**src/rtl/regfile_param.sv**
```systemverilog
// Parameterised register file: two combinational read ports, one write port, optional write-to-read bypass.
// A sequential clear walks registers 1..NREGS-1, one per cycle, with busy/done status decoded from state.
module regfile_param #(
  parameter int XLEN   = 32,
  parameter int AW     = 5,
  parameter int BYPASS = 1
) (
  input  logic            clk,
  input  logic            rst,
  input  logic [AW-1:0]   A1,
  output logic [XLEN-1:0] RD1,
  input  logic [AW-1:0]   A2,
  output logic [XLEN-1:0] RD2,
  input  logic [AW-1:0]   A3,
  input  logic [XLEN-1:0] WD3,
  input  logic            WE3,
  input  logic            clr_req,
  output logic            clr_busy,
  output logic            clr_done
);

  localparam int NREGS = 2**AW;

  typedef enum logic [1:0] {
    IDLE  = 2'd0,
    CLEAR = 2'd1,
    DONE  = 2'd2
  } state_t;

  state_t          state_q, state_d;
  logic [AW-1:0]   cnt_q, cnt_d;
  logic [XLEN-1:0] regs [NREGS];
  logic            wr_en;
  logic            cnt_last;

  assign cnt_last = (cnt_q == AW'(NREGS - 1));

  // Writes are dropped, not deferred, while the clear walker owns the array.
  assign wr_en = WE3 && (A3 != '0) && (state_q != CLEAR);

  always_ff @(posedge clk or posedge rst) begin
    if (rst) begin
      state_q <= IDLE;
      cnt_q   <= '0;
    end else begin
      state_q <= state_d;
      cnt_q   <= cnt_d;
    end
  end

  always_comb begin
    state_d = state_q;
    cnt_d   = cnt_q;
    unique case (state_q)
      IDLE: begin
        if (clr_req) begin
          state_d = CLEAR;
          cnt_d   = AW'(1);
        end
      end
      CLEAR: begin
        // cnt parks at the top index rather than wrapping back to 0.
        if (cnt_last) begin
          state_d = DONE;
        end else begin
          cnt_d = cnt_q + AW'(1);
        end
      end
      DONE: begin
        state_d = IDLE;
        cnt_d   = '0;
      end
      default: begin
        state_d = IDLE;
        cnt_d   = '0;
      end
    endcase
  end

  always_comb begin
    clr_busy = (state_q == CLEAR);
    clr_done = (state_q == DONE);
  end

  always_ff @(posedge clk or posedge rst) begin
    if (rst) begin
      for (int i = 0; i < NREGS; i++) begin
        regs[i] <= '0;
      end
    end else if (state_q == CLEAR) begin
      regs[cnt_q] <= '0;
    end else if (wr_en) begin
      regs[A3] <= WD3;
    end
  end

  // Register 0 is hardwired; reset also masks the bypass path so nothing leaks out.
  always_comb begin
    RD1 = regs[A1];
    if ((BYPASS != 0) && wr_en && (A1 == A3)) begin
      RD1 = WD3;
    end
    if (rst || (A1 == '0)) begin
      RD1 = '0;
    end
  end

  always_comb begin
    RD2 = regs[A2];
    if ((BYPASS != 0) && wr_en && (A2 == A3)) begin
      RD2 = WD3;
    end
    if (rst || (A2 == '0)) begin
      RD2 = '0;
    end
  end

endmodule
```
**config.mk**
```make
export PLATFORM = asap7
export DESIGN_NAME = regfile_param
export DESIGN_NICKNAME = d
export VERILOG_FILES = /design/src/rtl/regfile_param.sv
export SDC_FILE = /design/constraint.sdc
export NUM_CORES = 2
export LEC_CHECK = 0
export ABC_AREA = 1
export BUFFER_PORTS_ARGS = -buffer_cell BUFx2_ASAP7_75t_R
export CORE_AREA = 1 1 40.5 40.7
export CORNER = BC
export CTS_CLUSTER_DIAMETER = 5
export DETAILED_ROUTE_END_ITERATION = 6
export DIE_AREA = 0 0 41.5 41.7
export PLACE_DENSITY = 0.84
export SYNTH_ARGS = -nofsm -noshare
export SYNTH_HDL_FRONTEND = slang
export SYNTH_SLANG_ARGS = --single-unit
```
**constraint.sdc**
```tcl
# times in ps, capacitances in fF
create_clock -name clk -period 3900 [get_ports clk]
set_input_delay 975 -clock clk [delete_from_list [all_inputs] [get_ports clk]]
set_output_delay 975 -clock clk [all_outputs]
set_load 1 [all_outputs]
```
Yosys cells after proc, flatten, opt, wreduce, memory -nomap -nowiden:

Cells that the tools add are included.

* latch bits: 0
* input bits: 51
* bits in read-only memories: 0
* word-level logic and storage cells: 94
* bits in registers: 1031
* RAM bits: 0
* memories: 0

* equal/unequal tests: 9
* shift operators: 0
* reduce and logical (&&, ||, !) cells: 15
* order comparisons: 6
* add/subtract/negate cells: 1
* $mul: 0
* bitwise logic cells: 6
* divide/modulo/power cells: 0
* multiplexer cells: 23

Operator list (count)
* 1024-bit 2-to-1 mux: 2
* 1024-bit bitwise AND: 1
* 1024-bit bitwise mux: 1
* 1024-bit inverter: 1
* 32-bit binary-select mux with 5-bit select: 2
* 32-bit demux with 5-bit select: 2
* 32-bit 2-to-1 mux: 10
* 6-bit >= comparator, second input constant: 4
* 5-bit inverter with 6-bit output: 4
* 6-bit by 1-bit < comparator with 1-bit output, second input constant: 2
* 5-bit == test: 2
* 5-bit logical NOT: 2
* 5-bit 2-to-1 mux: 2
* 5-bit one-hot mux with 2 select lines: 1
* 1-bit logical AND: 6
* 5-bit by 1-bit adder with 5-bit output, second input constant: 1
* 5-bit == test, second input constant: 1
* 5-bit nonzero test: 1
* 2-bit 2-to-1 mux: 2
* 2-bit by 1-bit != test with 1-bit output, second input constant: 2
* 2-bit != test, second input constant: 2
* 2-bit one-hot mux with 2 select lines: 1
* 2-bit AND reduction: 2
* 2-bit by 1-bit == test with 1-bit output, second input constant: 1
* 4 further kinds: 5

Depth between registers and ports, before layout:

* depth in word-level cells: 8
* mapped depth: 11
* gate-level depth less buffers: 9

Least setup slack after synthesis:

Ideal clock, no wire load.

* kind: input port to output port
* start: in A3[2]
* end: out RD1[13]
* arrival: 1126.4 ps
* data required time: 2925.0 ps
* stages: 8
* path buffers: 3
* slack: 1798.6 ps
* cells stage by stage: BUFx2 -> XNOR2x2 -> NAND3x1 -> NOR3x1 -> BUFx3 -> BUFx4f -> AO21x1 -> AOI21x1

* longest elaborated chain between the ends: 6
* elaborated cells on any way between the ends: 7
* those cells by class: eq/ne: 1; mux: 2; reduce/logical: 4

RTL lines
* start: declaration: RTL line 14 `input logic [AW-1:0] A3,`
* 5-bit nonzero test: RTL line 39 `assign wr_en = WE3 && (A3 != '0) && (state_q != CLEAR);`
* 1-bit logical AND (2 in series): RTL line 39
* 1-bit logical AND *: RTL line 100 `if ((BYPASS != 0) && wr_en && (A1 == A3)) begin`
* 32-bit 2-to-1 mux *: RTL line 100
* 32-bit 2-to-1 mux *: RTL line 103 `if (rst || (A1 == '0)) begin`
* end: declaration: RTL line 11 `output logic [XLEN-1:0] RD1,`

Every way passes the cells marked *; elsewhere a longest branch is shown, timed or not.

Worst setup path in the final report:

* start: in A2[0]
* end: out RD2[10]

* longest elaborated chain between the ends: 6
* elaborated cells on any way between the ends: 10
* those cells by class: eq/ne: 1; mux: 5; bitwise: 1; reduce/logical: 3

RTL lines
* start: declaration: RTL line 12 `input logic [AW-1:0] A2,`
* 5-bit inverter with 6-bit output (not written as such): RTL line 109 `RD2 = regs[A2];`
* 32-bit binary-select mux with 5-bit select: RTL line 109
* 32-bit 2-to-1 mux (not written as such) (2 in series): RTL line 109
* 32-bit 2-to-1 mux: RTL line 110 `if ((BYPASS != 0) && wr_en && (A2 == A3)) begin`
* 32-bit 2-to-1 mux *: RTL line 113 `if (rst || (A2 == '0)) begin`
* end: declaration: RTL line 13 `output logic [XLEN-1:0] RD2,`

Every way passes the cells marked *; elsewhere a longest branch is shown, timed or not. The select of a mux whose other input is x is not followed.

==> results.sh <==
export IMPL_grt_pass1_wl_um=46800
export IMPL_synthArstFlopShare_pct=100.0
export IMPL_via_count=80870
export IMPL_synth_avg_cell_area_sq_um=0.1401
export IMPL_start_kind="primary input"
export IMPL_final_layout_size_suffix_gt1_share_pct=12.95
export IMPL_yosys_most_used_dff="DFFASRHQNx1"
export IMPL_crit_type="primary input to output pin"
export IMPL_dieArea_sq_mm=0.001731
export IMPL_mappedNetlistArea_sq_mm=0.001009
export IMPL_finClkSkew_ps=11.61
export IMPL_post_drt_via_cell_ratio=9.624
export IMPL_ys_ff_latch=1031
export IMPL_period_minus_slack_ps=2476
export IMPL_ir_worst_vdd_uv=878.1
export IMPL_timing_fmax_ghz=0.4040
export IMPL_drcViolationCount=0
export IMPL_cp_required_ps=2925
export IMPL_num_antenna_cells=0
export IMPL_dp_final_hpwl_um=18010
export IMPL_reg2reg_slack_ps=3482
export IMPL_rows=146
export IMPL_layout_setup_ws_ps=1425
export IMPL_clk_path_buf_depth=3
export IMPL_r2r_cells=7
export IMPL_max_stage_delay_ps=93
export IMPL_cts_root_buf="BUFx8"
export IMPL_hold_viol=0
export IMPL_die_height_um=41.70
export IMPL_violations="slew limit"
export IMPL_hold_path_depth=1
export IMPL_ctsHoldBuffers=0
export IMPL_yosysSeqAreaShare_pct=38.75
export IMPL_tritoncts="done"
export IMPL_r2r_end="regs[778]"
export IMPL_multi_input_area_sq_um=534.0
export IMPL_start_util_pct=64.81
export IMPL_critPathCaptureType="output pin"
export IMPL_path_clk_slew_ps=8
export IMPL_synth_cell_types=38
export IMPL_path_cells="BUFx8, BUFx6f, BUFx3, NAND2x1, AOI21x1, AOI21x1, AOI21x1, NAND2x1, NAND2x1, AOI21x1, BUFx2"
export IMPL_drt_iter0_drc=2461
export IMPL_post_cts_repair_setup_buffers=0
export IMPL_setup_viol=0
export IMPL_yosysTopAreaCellShare_pct=38.75
export IMPL_portBuffers=116
export IMPL_synthTopCellsByArea="DFFASRHQNx1 39%, AOI21x1 11%, OAI22x1 8.4%"
export IMPL_synth_top_area_cell="DFFASRHQNx1"
export IMPL_grt_max_degree=128
export IMPL_gp_congestion=0.6146
export IMPL_io_pins=117
export IMPL_grt_overflow=0
export IMPL_area_growth_pct=8.641
export IMPL_cts_resized=0
export IMPL_fin_area_sq_mm=0.001096
export IMPL_clock_sinks=1031
export IMPL_yosys_top_cells_count="1031 x DFFASRHQNx1, 983 x AOI21x1, 708 x AO21x1"
export IMPL_die_x_um=41.50
export IMPL_max_slew_worst_pin_slew_ps=524.2
export IMPL_insertion_delay_ps=96
export IMPL_powerDensity_mw_per_mm2=1850
export IMPL_grt_pass1_vias=69190
export IMPL_status="finished with violations"
export IMPL_synth_cells=7201
export IMPL_fin_tns_setup_ps=0
export IMPL_crit_top_cell="AOI21x1"
export IMPL_slew_violations=307
export IMPL_crit_fanout=103
export IMPL_pre_cts_slack_ps=1500
export IMPL_min_from="regs[943]"
export IMPL_r2r_start="state_q[1]"
export IMPL_drt_wirelength_per_cell_um=4.005
export IMPL_hp_class="flip-flop to flip-flop"
export IMPL_p_leak_nw=501.2
export IMPL_slew_headroom_pct=-63.83
export IMPL_ant_nets=0
export IMPL_power_mw=2.027
export IMPL_fin_crit_sh_pct=63.47
export IMPL_worst_hold_slack_ps=37.74
export IMPL_holdPathEnd="regs[943]"
export IMPL_cap_violations=0
export IMPL_cts_max_level=4
export IMPL_cp_arrival_ps=1501
export IMPL_drt_total_wl_um=33650
export IMPL_cp_slowest_cell="BUFx3"
export IMPL_grtUsageTotal_pct=22.82
export IMPL_ys_warn_count=1
export IMPL_n_fill_cell=7319
export IMPL_seqCellArea_sq_um=390.8
export IMPL_core_area_sq_mm=0.001556
export IMPL_rsz0062_at_grt="false"
export IMPL_yosysMostFrequentCell="DFFASRHQNx1"
export IMPL_cts_buffers=149
export IMPL_nNetsFinal=7962
export IMPL_placed_area_sq_mm=0.001027
export IMPL_drt_pass1_iter_count=6
## cell type report
type                       count  area share, %
multi-input combinational   4906          48.74
sequential                  1031          35.67
clock buffer                 217          5.488
tie                         1031          4.116
inverter                     543          2.242
timing repair buffer         249          2.049
tap                          366         0.9741
clock inverter                59         0.7199
## power breakdown
part,leakage (nW),internal (mW),switching (mW)
combinational,321,0.255,0.338
sequential,115,0.580,0.189
clock,64.7,0.441,0.224
## sequential cells by signal (all words and copies together), names as in the netlist
register	count
cnt_q	5
state_q	2
regs	1024
## worst max path at each step
stage | slack [ps] | endpoint | cells after the start | start
after floorplan | 929 | cnt_q[0] | 1 | rst
after global placement | 1491 | RD1[11] | 13 | A1[1]
after detailed placement | 1500 | RD1[11] | 13 | A1[1]
after CTS | 1498 | RD1[11] | 13 | A1[1]
after global routing | 1468 | RD1[11] | 13 | A1[1]
final | 1425 | RD2[10] | 11 | A2[0]
## cell usage in the layout (no fill, tap or decap), drive strengths merged, types with 2 or more instances in the layout
cell	count
OAI22	583
XOR2	4
NOR2	655
OA21	255
AND3	50
OR3	2
NOR3	11
NAND3	61
OAI21	674
TIEHI	1031
CKINVDC	9
AO22	224
INV	593
AO32	6
NAND2	513
XNOR2	8
AND2	149
AO21	708
BUF	466
DFFASRHQN	1031
AOI21	983
OR2	5
AOI211	13
## critical path: cells and delay by family
family	cells	cell delay (ps)
AND/OR/NAND/NOR	3	61
buffers and inverters	4	180
AO/OA/AOI/OAI	4	55
## kinds of logic (layout without fill, tap and decap cells)
logic type,count (synthesis),after routing,synth area share [%]
compound gates,3447,3447,39.58
simple gates,1447,1447,13.11
buf+inv,1263,1068,8.366
flops,1031,1031,38.75
xor+xnor,12,12,0.1908
other cells,1,1031,0.004337
## stage by stage
step	std cells	utilization, %
6_report	8402	70.41
4_1_cts	8400	70.38
3_3_place_gp	8124	66.01
5_1_grt	8402	70.41
3_5_place_dp	8124	66.01
2_1_floorplan	8231	-
## metal layers
layer | wire [um] | share of wire, % | up-vias | GRT usage [%]
M7 | 6 | 0.018 | - | 0.03496
M6 | 141 | 0.42 | 4 | 0.2439
M5 | 1803 | 5.4 | 110 | 7.394
M4 | 8420 | 25 | 1562 | 13.49
M3 | 15760 | 47 | 10860 | 44.72
M2 | 7519 | 22 | 43070 | 47.45
M1 | - | - | 25260 | -
No activity file was read; power rests on OpenSTA's default activity.
